## src/rtl/apb_req_arbiter.sv

```systemverilog
// apb_req_arbiter
//   Round-robin arbiter that funnels NUM_REQ simple request ports onto one
//   APB requester interface. Each grant runs one full SETUP/ACCESS transfer.
//   A transfer that waits TIMEOUT cycles with pready low is aborted and
//   reported as an error.
//
// Ports
//   pclk, presetn        clock, asynchronous active-low reset
//   req_valid/req_ready  per-requester request / one-hot acceptance pulse
//   req_addr/write/wdata/strb/prot  packed per-requester request fields
//   rsp_valid/id/rdata/slverr       one-cycle completion report
//   paddr..pstrb         APB request outputs (registered)
//   pready/prdata/pslverr           APB completer response inputs
module apb_req_arbiter #(
    parameter int ADDR_WIDTH = 32,
    parameter int DATA_WIDTH = 32,
    parameter int NUM_REQ    = 2,
    parameter int TIMEOUT    = 16
) (
    input  logic                              pclk,
    input  logic                              presetn,
    input  logic [NUM_REQ-1:0]                req_valid,
    output logic [NUM_REQ-1:0]                req_ready,
    input  logic [NUM_REQ*ADDR_WIDTH-1:0]     req_addr,
    input  logic [NUM_REQ-1:0]                req_write,
    input  logic [NUM_REQ*DATA_WIDTH-1:0]     req_wdata,
    input  logic [NUM_REQ*DATA_WIDTH/8-1:0]   req_strb,
    input  logic [NUM_REQ*3-1:0]              req_prot,
    output logic                              rsp_valid,
    output logic [$clog2(NUM_REQ)-1:0]        rsp_id,
    output logic [DATA_WIDTH-1:0]             rsp_rdata,
    output logic                              rsp_slverr,
    output logic [ADDR_WIDTH-1:0]             paddr,
    output logic [2:0]                        pprot,
    output logic                              pnse,
    output logic                              psel,
    output logic                              penable,
    output logic                              pwrite,
    output logic [DATA_WIDTH-1:0]             pwdata,
    output logic [DATA_WIDTH/8-1:0]           pstrb,
    input  logic                              pready,
    input  logic [DATA_WIDTH-1:0]             prdata,
    input  logic                              pslverr
);

    localparam int ID_W   = $clog2(NUM_REQ);
    localparam int STRB_W = DATA_WIDTH / 8;
    localparam int CNT_W  = $clog2(TIMEOUT + 1);

    typedef enum logic [1:0] {IDLE, SETUP, ACCESS} state_t;

    state_t             state;
    logic [ID_W-1:0]    rr_ptr;     // first index searched at the next grant
    logic [ID_W-1:0]    cur_id;     // requester owning the current transfer
    logic [CNT_W-1:0]   wait_cnt;   // ACCESS cycles seen with pready low

    logic               grant_any;
    logic [ID_W-1:0]    grant_id;
    logic [ID_W-1:0]    cand;
    logic [ID_W-1:0]    next_ptr;

    logic [ADDR_WIDTH-1:0] sel_addr;
    logic                  sel_write;
    logic [DATA_WIDTH-1:0] sel_wdata;
    logic [STRB_W-1:0]     sel_strb;
    logic [2:0]            sel_prot;

    // Round-robin search: walk the indices starting at rr_ptr, wrapping at
    // NUM_REQ-1, and take the first one that is requesting.
    always_comb begin
        // NOTE: every variable a combinational block writes gets a default
        // before any conditional assignment; otherwise a latch is inferred.
        grant_any = 1'b0;
        grant_id  = '0;
        cand      = rr_ptr;
        for (int i = 0; i < NUM_REQ; i++) begin
            if (!grant_any && req_valid[cand]) begin
                grant_any = 1'b1;
                grant_id  = cand;
            end
            cand = (cand == ID_W'(NUM_REQ - 1)) ? '0 : cand + 1'b1;
        end
    end

    assign next_ptr = (grant_id == ID_W'(NUM_REQ - 1)) ? '0 : grant_id + 1'b1;

    // Fields of the winning requester, selected with constant slices.
    always_comb begin
        sel_addr  = '0;
        sel_write = 1'b0;
        sel_wdata = '0;
        sel_strb  = '0;
        sel_prot  = '0;
        for (int i = 0; i < NUM_REQ; i++) begin
            if (grant_id == ID_W'(i)) begin
                sel_addr  = req_addr[i*ADDR_WIDTH +: ADDR_WIDTH];
                sel_write = req_write[i];
                sel_wdata = req_wdata[i*DATA_WIDTH +: DATA_WIDTH];
                sel_strb  = req_strb[i*STRB_W +: STRB_W];
                sel_prot  = req_prot[i*3 +: 3];
            end
        end
    end

    // Acceptance is combinational so a requester sees it in the grant cycle;
    // gating with presetn keeps it low while reset is asserted.
    assign req_ready = (presetn && state == IDLE && grant_any)
                       ? (NUM_REQ'(1) << grant_id) : '0;

    assign pnse = 1'b0;

    // The captured request fields are the APB output registers themselves;
    // they are zeroed whenever the bus is idle.
    always_ff @(posedge pclk or negedge presetn) begin
        if (!presetn) begin
            state      <= IDLE;
            rr_ptr     <= '0;
            cur_id     <= '0;
            wait_cnt   <= '0;
            psel       <= 1'b0;
            penable    <= 1'b0;
            paddr      <= '0;
            pwrite     <= 1'b0;
            pwdata     <= '0;
            pstrb      <= '0;
            pprot      <= '0;
            rsp_valid  <= 1'b0;
            rsp_id     <= '0;
            rsp_rdata  <= '0;
            rsp_slverr <= 1'b0;
        end else begin
            // NOTE: sequential state uses non-blocking assignments so every
            // flop samples pre-edge values regardless of statement order.
            rsp_valid <= 1'b0;
            case (state)
                IDLE: begin
                    if (grant_any) begin
                        state  <= SETUP;
                        psel   <= 1'b1;
                        paddr  <= sel_addr;
                        pwrite <= sel_write;
                        pwdata <= sel_write ? sel_wdata : '0;
                        pstrb  <= sel_write ? sel_strb : '0;
                        pprot  <= sel_prot;
                        cur_id <= grant_id;
                        rr_ptr <= next_ptr;
                    end
                end
                SETUP: begin
                    state    <= ACCESS;
                    penable  <= 1'b1;
                    wait_cnt <= '0;
                end
                ACCESS: begin
                    // The TIMEOUT-th consecutive cycle with pready low ends
                    // the transfer as an error.
                    if (pready || wait_cnt == CNT_W'(TIMEOUT - 1)) begin
                        state      <= IDLE;
                        psel       <= 1'b0;
                        penable    <= 1'b0;
                        paddr      <= '0;
                        pwrite     <= 1'b0;
                        pwdata     <= '0;
                        pstrb      <= '0;
                        pprot      <= '0;
                        wait_cnt   <= '0;
                        rsp_valid  <= 1'b1;
                        rsp_id     <= cur_id;
                        rsp_slverr <= pready ? pslverr : 1'b1;
                        rsp_rdata  <= (pready && !pwrite) ? prdata : '0;
                    end else begin
                        wait_cnt <= wait_cnt + 1'b1;
                    end
                end
                default: state <= IDLE;
            endcase
        end
    end

endmodule

```

## config.mk

```make
export PLATFORM = asap7
export DESIGN_NAME = apb_req_arbiter
export DESIGN_NICKNAME = d
export VERILOG_FILES = /design/src/rtl/apb_req_arbiter.sv
export SDC_FILE = /design/constraint.sdc
export NUM_CORES = 1
export LEC_CHECK = 0
export BUFFER_PORTS_ARGS = -buffer_cell BUFx2_ASAP7_75t_R
export CAP_MARGIN = 20
export CORE_MARGIN = 3
export CORE_UTILIZATION = 47
export CORNER = TC
export DETAILED_ROUTE_END_ITERATION = 6
export GPL_ROUTABILITY_DRIVEN = 0
export PLACE_DENSITY = 0.91
export SETUP_SLACK_MARGIN = 50.0
export SYNTH_ARGS = -nofsm -noshare
export SYNTH_HDL_FRONTEND = slang
export SYNTH_SLANG_ARGS = --single-unit
```

## constraint.sdc

```tcl
# times in ps, capacitances in fF
create_clock -name pclk -period 247 [get_ports pclk]
set_input_delay 49.4 -clock pclk [delete_from_list [all_inputs] [get_ports pclk]]
set_output_delay 49.4 -clock pclk [all_outputs]
set_load 1 [all_outputs]
```

Word-level counts from Yosys, hierarchy flattened
Cells that the tools add are included.
- logic and storage cells: 85
- input bits: 182
- bits in registers: 118
- equality and inequality tests: 5
- add/sub/neg operators: 3
- reductions and logical operators: 15
- shift-type cells: 1
- order comparisons: 2
- muxes and demuxes: 44
- operators with widths (kind ; number):
    $mux 32 ; 7
    $pmux 32 s2 ; 2
    $mux 1 ; 17
    $mux 4 ; 4
    $pmux 5 s2 ; 1
    $mux 3 ; 3
    $pmux 4 s2 ; 1
    $reduce_and 2->1 ; 4
    $mux 2 ; 3
    $pmux 1 s2 ; 3
    $pmux 2 s3 ; 1
    $pmux 3 s2 ; 1
    $add 5x1->5 const B ; 1
    $eq 5x4->1 const B ; 1
    $mux 5 ; 1
    $logic_and 1x1->1 ; 4
    $lt 1x2->1 const B ; 2
    $ne 2x2->1 const B ; 2
    $reduce_bool 2->1 ; 2
    $reduce_and 3->1 ; 1
    $add 1x1->1 const B ; 2
    $eq 2x1->1 const B ; 1
    $eq 2x2->1 const B ; 1
    $logic_not 1->1 ; 2
    other kinds (3) ; 3

Depth between registers and ports, before layout
Gate-level depths: netlist (run 1).
- word-level depth: 10
- depth in mapped cells: 7
- mapped depth without buffers: 5

Worst setup path after synthesis (run 1)
OpenSTA, ideal clock, no wires.
- kind: register to output
- start: reg rr_ptr
- end: out req_ready[1]
- stages on the path, launching flop included: 6
- buffers on the path: 2
- arrival: 219.1 ps
- setup slack: -21.5 ps
- data required time: 197.6 ps
- cells stage by stage: DFFASRHQNx1 NAND2x1 BUFx2 AND2x4 BUFx2 AND4x1
- longest elaborated chain between the ends: 8
- elaborated cells on any way between the ends: 15
- ends and longest elaborated chain (what ; line ; RTL):
    start: declaration ; 53 ; logic [ID_W-1:0] rr_ptr;
    start signal: assignment ; 146 ; rr_ptr <= next_ptr;
    $add 1x1->1 / $mux 1 (equally long branches) ; 81, 77 ;
    $mux 1 (on tied branches) ; 81, 77 ;
    $mux 1 (not written as such) ; 77 ; if (!grant_any && req_valid[cand]) begin
    $mux 1 (not written as such) / $logic_not 1->1 (equally long branches) ; 77 ;
    $logic_and 1x1->1 ; 77 ;
    $mux 1 ; 77 ;
    $shl 1x1->2 / $logic_and 1x1->1 (equally long branches) ; 108, 107 ;
    $mux 2 (*) ; 108 ; ? (NUM_REQ'(1) << grant_id) : '0;
    end: declaration ; 23 ; output logic [NUM_REQ-1:0] req_ready,
Every way passes the cells marked *; elsewhere a longest branch is shown, timed or not. The select of a mux whose other input is x is not followed.

Worst setup path after layout (run 1)
- start: reg state[0]
- end: out req_ready[0]
- longest elaborated chain between the ends: 4
- ends and longest elaborated chain (what ; line ; RTL):
    start: declaration ; 52 ; state_t state;
    start signal: assignment ; 116 ; state <= IDLE;
    start signal: assignment ; 138 ; state <= SETUP;
    start signal: assignment ; 150 ; state <= ACCESS;
    $logic_not 2->1 ; 107 ; assign req_ready = (presetn && state == IDLE && grant_any)
    $logic_and 1x1->1 (2 in series) ; 107 ;
    $mux 2 ; 108 ;
No other way between the ends.

==> results of run 1 <==
==> report_power, final <==
| part | internal [mW] | switching, mW | total (mW) |
|---|---|---|---|
| logic | 1.27 | 0.960 | 2.23 |
| registers | 0.810 | 0.0906 | 0.900 |
| clock network | 0.356 | 0.250 | 0.606 |
==> state kept, by name, indices dropped and copies added (netlist names), 2 cells and up <==
signal and flops:
paddr 32, wait_cnt 5, rsp_rdata 32, pprot 3
state 2, pstrb 4, pwdata 32
==> cells by family (layout without fill, tap and decap cells) <==
logic type	count (synthesis)	count (layout)	share of synthesized area (%)
AOI/OAI and AO/OA	267	267	34.95
xor gates and xnor gates	1	1	0.1570
buffers and inverters	223	693	12.05
DFF	118	118	43.80
other	2	119	0.08565
and+or+nand+nor	99	99	8.965
==> critical path, delay by kind of cell (launching register included) <==
family | cells | cell delay (ps)
simple gates | 1 | 20
buf+inv | 2 | 40
compound gates | 1 | 46
flops | 1 | 63
==> timing repair <==
| action | in CTS | in global routing |
|---|---|---|
| cloned | 17 | 5 |
| hold buffers | 32 | 6 |
| gates resized for setup | 242 | 27 |
| pin swaps | 82 | 54 |
| endpoints found under the setup margin | 228 | 228 |
| setup buffers | 61 | 38 |
| endpoints found under the hold margin | 32 | 6 |
==> area by class of cell <==
cell class                 instances  area [um2]
inverter                         157       7.028
timing repair buffer             505       47.12
clock buffer                      22       4.097
tie                              119       5.205
clock inverter                     9      0.8311
sequential                       118       44.73
tap                              106       3.091
fill                             925       51.98
multi-input combinational        367       46.10
==> worst min-delay path by stage <==
stage	from	to	slack, ps	cells past startpoint
detailed placement	pwdata[24]	pwdata[24]	68	2
global placement	pwdata[3]	pwdata[3]	68	2
finish	pready	wait_cnt[2]	5	3
global route	prdata[13]	rsp_rdata[13]	-0.1	3
floorplan	presetn	cur_id	28	0
CTS	prdata[2]	rsp_rdata[2]	1	3
==> per-layer routing <==
| metal | global-route usage (%) | routed length (um) | up-vias |
|---|---|---|---|
| M1 | - | - | 3455 |
| M2 | 16.81 | 981 | 5005 |
| M3 | 19.38 | 1781 | 919 |
| M4 | 6.033 | 640 | 222 |
| M5 | 6.885 | 432 | 0 |
| M6 | 0 | 0 | 0 |
| M7 | 0 | 0 | - |
==> through the flow <==
| step | hold WS, ps | utilization [%] |
|---|---|---|
| 2_1_floorplan | 28.24 | - |
| 3_3_place_gp | 67.98 | 62.94 |
| 3_5_place_dp | 67.81 | 62.94 |
| 4_1_cts | 0.9783 | 72.71 |
| 5_1_grt | -0.1091 | 75.27 |
| 6_report | 4.661 | 75.27 |
==> cells in the final DEF (no fill, tap or decap), types with 4 or more instances in the layout <==
cell / count
AO221x1: 37
BUFx2: 220
AO22x2: 67
NAND2x1: 39
AO21x1: 39
TIEHIx1: 118
BUFx10: 19
BUFx6f: 41
DFFASRHQNx1: 118
BUFx12f: 20
OR4x1: 4
BUFx3: 220
OA31x2: 36
OR3x1: 39
OA21x2: 41
INVx5: 5
OAI21x1: 41
INVx1: 153
==> flow_metrics.env, run 1 <==
export IMPL_drive_above_1_share_pct=53.89
export IMPL_synth_avg_cell_area_um2=0.1438
export IMPL_finalInstanceArea_um2=158.2
export IMPL_r2r_setup_slack_ps=-24
export IMPL_drc_errors=0
export IMPL_grt_max_degree=66
export IMPL_slowest_stage="DFFASRHQNx1"
export IMPL_drt_iter0_drc=323
export IMPL_dp_cells=1213
export IMPL_finalCritPeriodShare_pct=121.6
export IMPL_row_count=53
export IMPL_max_clock_path_buffers=2
export IMPL_clock_latency_ps=81
export IMPL_h_tree_depth=4
export IMPL_first_global_vias=8942
export IMPL_areaGrowthSynthToFinish_pct=54.90
export IMPL_die_w_um=20.74
export IMPL_fin_total_pwr_mw=3.741
export IMPL_drv_slew=0
export IMPL_cp_max_fo=3
export IMPL_nNetsFinal=1467
export IMPL_synth_cell_types=32
export IMPL_cp_slowest_stage_delay_ps=63
export IMPL_port_buffers=292
export IMPL_status="finished, violations left"
export IMPL_violations="setup timing"
export IMPL_fin_ws_ps=-53.26
export IMPL_yosysSeqAreaShare_pct=43.80
export IMPL_cts_root_buf="BUFx4"
export IMPL_ys_top_cells_by_count="INVx1 (156), DFFASRHQNx1 (118), BUFx2 (44)"
export IMPL_ys_flop_type="DFFASRHQNx1"
export IMPL_synth_area_um2=102.1
export IMPL_grt_overflow_total=0
export IMPL_reg2reg_to="paddr[14]"
export IMPL_fp_coreArea_um2=210.2
export IMPL_slew_headroom_pct=37.68
export IMPL_power_density_nw_per_um2=23650
export IMPL_yosysTopAreaCellShare_pct=43.80
export IMPL_synthCells=710
export IMPL_routedWlPerCell_um=2.734
export IMPL_die_area_um2=430.2
export IMPL_power_leakage_nw=130.7
export IMPL_antenna_left=0
export IMPL_cts_buffers=17
export IMPL_worstMarginPinSlew_ps=199.4
export IMPL_antenna_cells=0
export IMPL_fmax_ghz=3.330
export IMPL_start_util_pct=48.59
export IMPL_synth_area_leaders="DFFASRHQNx1 (44%), OA31x2 (7.7%), INVx1 (6.7%), AO221x1 (5.3%), AO22x1 (5.0%)"
export IMPL_setup_tns_ps=-1943
export IMPL_timing_rr_start="state[0]"
export IMPL_crit_chain="OA211x2, BUFx6f, AND3x1, BUFx3"
export IMPL_synthArstFlopShare_pct=100.0
export IMPL_cp_arrival_ps=251
export IMPL_finalSetupViolations=111
export IMPL_crit_start="state[0]"
export IMPL_ys_warnings_count=1
export IMPL_critPathRequiredTime_ps=198
export IMPL_synth_most_common_cell="INVx1"
export IMPL_max_cap_violations=0
export IMPL_drtPass1Iterations=4
export IMPL_dieHeight_um=20.74
export IMPL_clk_pin_slew_ps=14
export IMPL_peakVddDrop_uv=8576
export IMPL_synth_seq_cells=118
export IMPL_crit_type="register to output pin"
export IMPL_pre_cts_ws_ps=-9.558
export IMPL_finalHoldViolCount=0
export IMPL_cts_tree="built"
export IMPL_min_period_ps=300.3
export IMPL_hpwl_um=2606
export IMPL_r2r_cells=7
export IMPL_worstSetupStartpointType="register"
export IMPL_grt_pass1_wl_um=5262
export IMPL_clock_sinks=118
export IMPL_track_usage_pct=9.924
export IMPL_ios=294
export IMPL_fin_cells=1403
export IMPL_via_per_inst=6.843
export IMPL_place_area_um2=132.3
export IMPL_crit_path_end_kind="output pin"
export IMPL_wl_um=3836
export IMPL_vias=9601
export IMPL_hold_path_class="input pin to register"
export IMPL_crit_end="req_ready[0]"
export IMPL_yosysTopAreaCell="DFFASRHQNx1"
export IMPL_rsz0062_at_grt="true"
export IMPL_finClkSkew_ps=4.214
Power figures use the tool's default switching activity.
==> run 2, diff against run 1 <==
- RECOVER_POWER: default -> 25
==> run 2 against run 1 <==
  * The run still ends with setup timing unresolved
  * Count of clock-buffer cells in the layout unchanged
  * Sequential power about the same
  * Clock power about the same
  * Wire length unchanged
  * Setup slack about the same
  * Maximum frequency about the same
  * Critical path type unchanged
  * Highest routed layer unchanged
==> flow_metrics.env, run 2 (synthesized netlist as in run 1, its figures left out) <==
export IMPL_finalCritPeriodShare_pct=121.6
export IMPL_fp_coreArea_um2=210.2
export IMPL_final_cell_mix="BUFx2 (223), BUFx3 (217), INVx1 (153)"
export IMPL_power_leakage_nw=130.6
export IMPL_wl_um=3836
export IMPL_rsz0062_at_grt="true"
export IMPL_critPathRequiredTime_ps=198
export IMPL_grt_pass1_wl_um=5262
export IMPL_drive_above_1_share_pct=53.89
export IMPL_cts_tree="built"
export IMPL_peakVddDrop_uv=8570
export IMPL_max_clock_path_buffers=2
export IMPL_setup_tns_ps=-1943
export IMPL_drtPass1Iterations=4
export IMPL_violations="setup timing"
export IMPL_cp_arrival_ps=251
export IMPL_via_per_inst=6.842
export IMPL_layout_commonest_cell="BUFx2"
export IMPL_nNetsFinal=1467
export IMPL_vias=9599
export IMPL_cts_buffers=17
export IMPL_hpwl_um=2606
export IMPL_grt_overflow_total=0
export IMPL_start_util_pct=48.59
export IMPL_clock_latency_ps=81
export IMPL_hold_path_class="input pin to register"
export IMPL_route_m4_wl_um=640
export IMPL_drt_m2_wl_um=981
export IMPL_clock_sinks=118
export IMPL_track_usage_pct=9.924
export IMPL_fmax_ghz=3.330
export IMPL_ios=294
export IMPL_cp_max_fo=3
export IMPL_finClkSkew_ps=4.214
export IMPL_fin_ws_ps=-53.26
export IMPL_pre_cts_ws_ps=-9.558
export IMPL_die_area_um2=430.2
export IMPL_power_density_nw_per_um2=23650
export IMPL_grt_max_degree=66
export IMPL_first_global_vias=8942
export IMPL_antenna_left=0
export IMPL_fin_util_pct=75.25
export IMPL_clk_pin_slew_ps=14
export IMPL_port_buffers=292
export IMPL_status="finished, violations left"
export IMPL_top_regs="paddr: 32 flops, pwdata: 32 flops, rsp_rdata: 32 flops"
export IMPL_die_w_um=20.74
export IMPL_max_cap_violations=0
export IMPL_crit_type="register to output pin"
export IMPL_finalHoldViolCount=0
export IMPL_drt_iter0_drc=323
export IMPL_slew_headroom_pct=9.547
export IMPL_min_period_ps=300.3
export IMPL_wl_m3_um=1781
export IMPL_antenna_cells=0
export IMPL_routedWlPerCell_um=2.734
export IMPL_crit_path_end_kind="output pin"
export IMPL_areaGrowthSynthToFinish_pct=54.86
export IMPL_worstMarginPinSlew_ps=289.5
export IMPL_row_count=53
export IMPL_worstSetupStartpointType="register"
export IMPL_cts_root_buf="BUFx4"
export IMPL_fin_total_pwr_mw=3.741
export IMPL_finalSetupViolations=111
export IMPL_h_tree_depth=4
export IMPL_drv_slew=0
export IMPL_drc_errors=0
export IMPL_dieHeight_um=20.74
## run 2: repair_timing
action                                  in CTS  in global routing
gates cloned                                17                  5
gates resized for setup                    242                 27
endpoints found under the hold margin       32                  6
endpoints found under the setup margin     228                228
pin swaps                                   82                 54
hold buffers                                32                  6
setup buffers                               61                 38
## run 2: area by class of cell
type	instances	area, um2
fillers	927	52.02
clock buffers	22	4.097
repair buffers	505	47.08
tie cells	119	5.205
flip-flops and latches	118	44.73
multi-input cells	367	46.10
inverters	157	7.028
clock inverters	9	0.8311
well taps	106	3.091
## run 2: power breakdown
part | internal, mW | leakage (nW) | switching, mW
Sequential | 0.810 | 19.1 | 0.0906
Clock | 0.356 | 7.02 | 0.250
Combinational | 1.27 | 105 | 0.960
Total | 2.44 | 131 | 1.30
## run 2: layer usage
metal  vias up  global-route usage (%)  part of all wire, %
M7           -                       0                    0
M6           0                       0                    0
M5           0                   6.885                   11
M4         222                   6.033                   17
M3         919                   19.38                   46
M2        5003                   16.81                   26
M1        3455                       -                    -
## run 2: path summary, 6_finish.rpt
check                      slack (ps)      start            to  cells past startpoint
max in group asynchronous         132    presetn    pwdata[27]                      2
max                               -53   state[0]  req_ready[0]                      4
min reg2reg                        68  pwdata[5]     pwdata[5]                      2
min in group asynchronous          32    presetn        rr_ptr                      2
max reg2reg                       -24   state[0]     paddr[14]                      7
min                                 5     pready   wait_cnt[2]                      3
## run 2: per-stage QoR
stage	area, um2	std cells	hold WS (ps)
6_report	158.2	1403	4.661
2_1_floorplan	108.1	827	28.24
3_5_place_dp	132.3	1213	67.81
3_3_place_gp	132.3	1213	67.98
5_1_grt	158.2	1403	-0.1091
4_1_cts	152.8	1354	0.9783
## run 2: critical path, cell delays in order (launching register included)
cell and delay, ps:
DFFASRHQNx1 63, OA211x2 46, BUFx6f 19, AND3x1 20, BUFx3 21
==> run 3, diff against run 2 <==
- BUFFER_PORTS_ARGS: -buffer_cell BUFx2_ASAP7_75t_R -> -buffer_cell BUFx3_ASAP7_75t_R
==> run 3 against run 2 <==
  * The run still ends with setup timing unresolved
  * Hold slack worse by 0.99 ps
  * First-iteration DRC count decreased by 9.9%
  * Clock skew rose by 1.5 ps
  * Cell area rose by 1.1%
  * Via count barely moved
  * Core utilization rose by 0.85 points
  * Critical path depth unchanged
  * Power is 2.8% lower
  * Cell count is 0.29% higher
  * Sequential cell count is the same
  * Setup slack got worse by 2.9 ps
  * Critical path type unchanged
==> flow_metrics.env, run 3 (synthesized netlist as in run 1, its figures left out) <==
export IMPL_status="finished, violations left"
export IMPL_violations="setup timing"
export IMPL_cts_buffers=17
export IMPL_peakVddDrop_uv=8651
export IMPL_drive_above_1_share_pct=54.19
export IMPL_worstHoldStart="prdata[8]"
export IMPL_track_usage_pct=9.763
export IMPL_grt_max_degree=66
export IMPL_crit_chain="BUFx3, AO21x2, AND3x1, BUFx3"
export IMPL_cp_slowest_stage_delay_ps=72
export IMPL_timing_rr_start="state[0]"
export IMPL_port_buffers=292
export IMPL_final_cell_mix="BUFx3 (365), INVx1 (151), DFFASRHQNx1 (118), TIEHIx1 (118), BUFx2 (80)"
export IMPL_worstSetupStartpointType="register"
export IMPL_dp_cells=1212
export IMPL_fin_cells=1407
export IMPL_first_global_vias=8925
export IMPL_start_util_pct=48.59
export IMPL_dieHeight_um=20.74
export IMPL_drt_iter0_drc=291
export IMPL_fin_total_pwr_mw=3.636
export IMPL_cp_arrival_ps=254
export IMPL_drv_slew=0
export IMPL_row_count=53
export IMPL_via_per_inst=6.824
export IMPL_critical_path_top_delay_family="flip-flops"
export IMPL_top_regs="paddr: 32 flops, pwdata: 32 flops, rsp_rdata: 32 flops"
export IMPL_hold_end="rsp_rdata[8]"
export IMPL_rsz0062_at_grt="true"
export IMPL_cts_tree="built"
export IMPL_vias=9602
export IMPL_reg2reg_to="paddr[31]"
export IMPL_power_density_nw_per_um2=22730
export IMPL_layout_commonest_cell="BUFx3"
export IMPL_nNetsFinal=1471
export IMPL_holdPathStages=3
export IMPL_cpMostUsedCell="BUFx3"
export IMPL_fmax_ghz=3.299
export IMPL_slowest_stage="DFFASRHQNx1"
export IMPL_hpwl_um=2628
export IMPL_crit_path_end_kind="output pin"
export IMPL_r2r_setup_slack_ps=-22
export IMPL_hold_path_class="input pin to register"
export IMPL_drtPass1Iterations=4
export IMPL_clock_sinks=118
export IMPL_finClkSkew_ps=5.703
export IMPL_die_w_um=20.74
export IMPL_slew_headroom_pct=38.30
export IMPL_grt_pass1_wl_um=5212
export IMPL_routedWlPerCell_um=2.674
export IMPL_max_clock_path_buffers=2
export IMPL_die_area_um2=430.2
export IMPL_setup_tns_ps=-1794
export IMPL_finalHoldViolCount=0
export IMPL_grt_overflow_total=0
export IMPL_ios=294
export IMPL_path_buf_inv=2
export IMPL_wl_um=3762
export IMPL_max_cap_violations=0
export IMPL_areaGrowthSynthToFinish_pct=56.62
export IMPL_min_period_ps=303.2
export IMPL_finalCritPeriodShare_pct=122.7
export IMPL_fin_ws_ps=-56.15
export IMPL_worstMarginPinSlew_ps=197.4
export IMPL_fp_coreArea_um2=210.2
export IMPL_power_leakage_nw=133.7
export IMPL_antenna_left=0
export IMPL_drc_errors=0
export IMPL_cp_max_fo=3
export IMPL_clock_latency_ps=83
export IMPL_finalSetupViolations=111
export IMPL_h_tree_depth=4
export IMPL_clk_pin_slew_ps=14
export IMPL_critPathRequiredTime_ps=198
export IMPL_cts_root_buf="BUFx4"
export IMPL_crit_type="register to output pin"
export IMPL_antenna_cells=0
export IMPL_r2r_cells=7
## run 3: cell types whose count changed in the layout (fill, tap and decap cells not counted), sizes merged
cell  previous run  this run
BUF            527       534
INV            166       162
NOR2             1         2
## run 3: metal layers
layer  global-route usage, %  up-vias  wire length (um)  share of wire (%)
M7                         0        -                 5               0.13
M2                     17.08     5070              1041                 28
M3                     18.46      847              1738                 46
M4                     6.078      214               573                 15
M1                         -     3465                 -                  -
M5                     6.839        4               402                 11
M6                         0        2                 0                  0
## run 3: metrics by stage
| step | util [%] | worst slack, ps | cell area [um2] | hold WS, ps |
|---|---|---|---|---|
| after global routing | 76.10 | -62.32 | 160.0 | 0.03108 |
| after detailed placement | 64.75 | -15.12 | 136.1 | 65.38 |
| final | 76.10 | -56.15 | 160.0 | 3.670 |
| after global placement | 64.75 | -11.65 | 136.1 | 66.44 |
| after CTS | 72.85 | -54.90 | 153.1 | 0.1140 |
| after floorplan | - | -0.9684 | 108.1 | 28.24 |
## run 3: layout make-up
| type | count | area [um2] |
|---|---|---|
| clock buffers | 26 | 4.753 |
| fillers | 915 | 50.23 |
| well taps | 106 | 3.091 |
| inverters | 157 | 7.042 |
| multi-input cells | 368 | 46.12 |
| repair buffers | 508 | 48.61 |
| clock inverters | 5 | 0.4082 |
| tie cells | 119 | 5.205 |
| flip-flops and latches | 118 | 44.73 |
## run 3: worst reg2reg max path, stage delays in order (launching register included)
cell and delay [ps]:
DFFASRHQNx1 59, OA211x2 46, BUFx3 21, AO31x2 27
BUFx6f 22, NOR2x2 23, BUFx6f 30, AO22x2 23
## run 3: worst max path at each step
stage / from / to / cells past startpoint
3_3_place_gp: state[1] / pwdata[19] / 5
5_1_grt: state[0] / req_ready[1] / 4
2_1_floorplan: wait_cnt[0] / pwrite / 6
3_5_place_dp: state[1] / pwdata[19] / 5
4_1_cts: rr_ptr / req_ready[1] / 4
6_report: rr_ptr / req_ready[0] / 4
## run 3: where the power goes
part / leakage [nW] / switching, mW / internal, mW / total [mW]
logic: 107 / 0.931 / 1.17 / 2.10
registers: 19.1 / 0.0921 / 0.810 / 0.902
clock network: 7.40 / 0.233 / 0.397 / 0.630
## run 3: repair_timing
item / in CTS / in global routing
pin swaps: 23 / 76
hold buffers: 52 / 25
endpoints found under the setup margin: 225 / 226
setup buffers: 39 / 27
cloned: 15 / 6
resized for setup: 94 / 62
hold endpoints to repair: 55 / 25
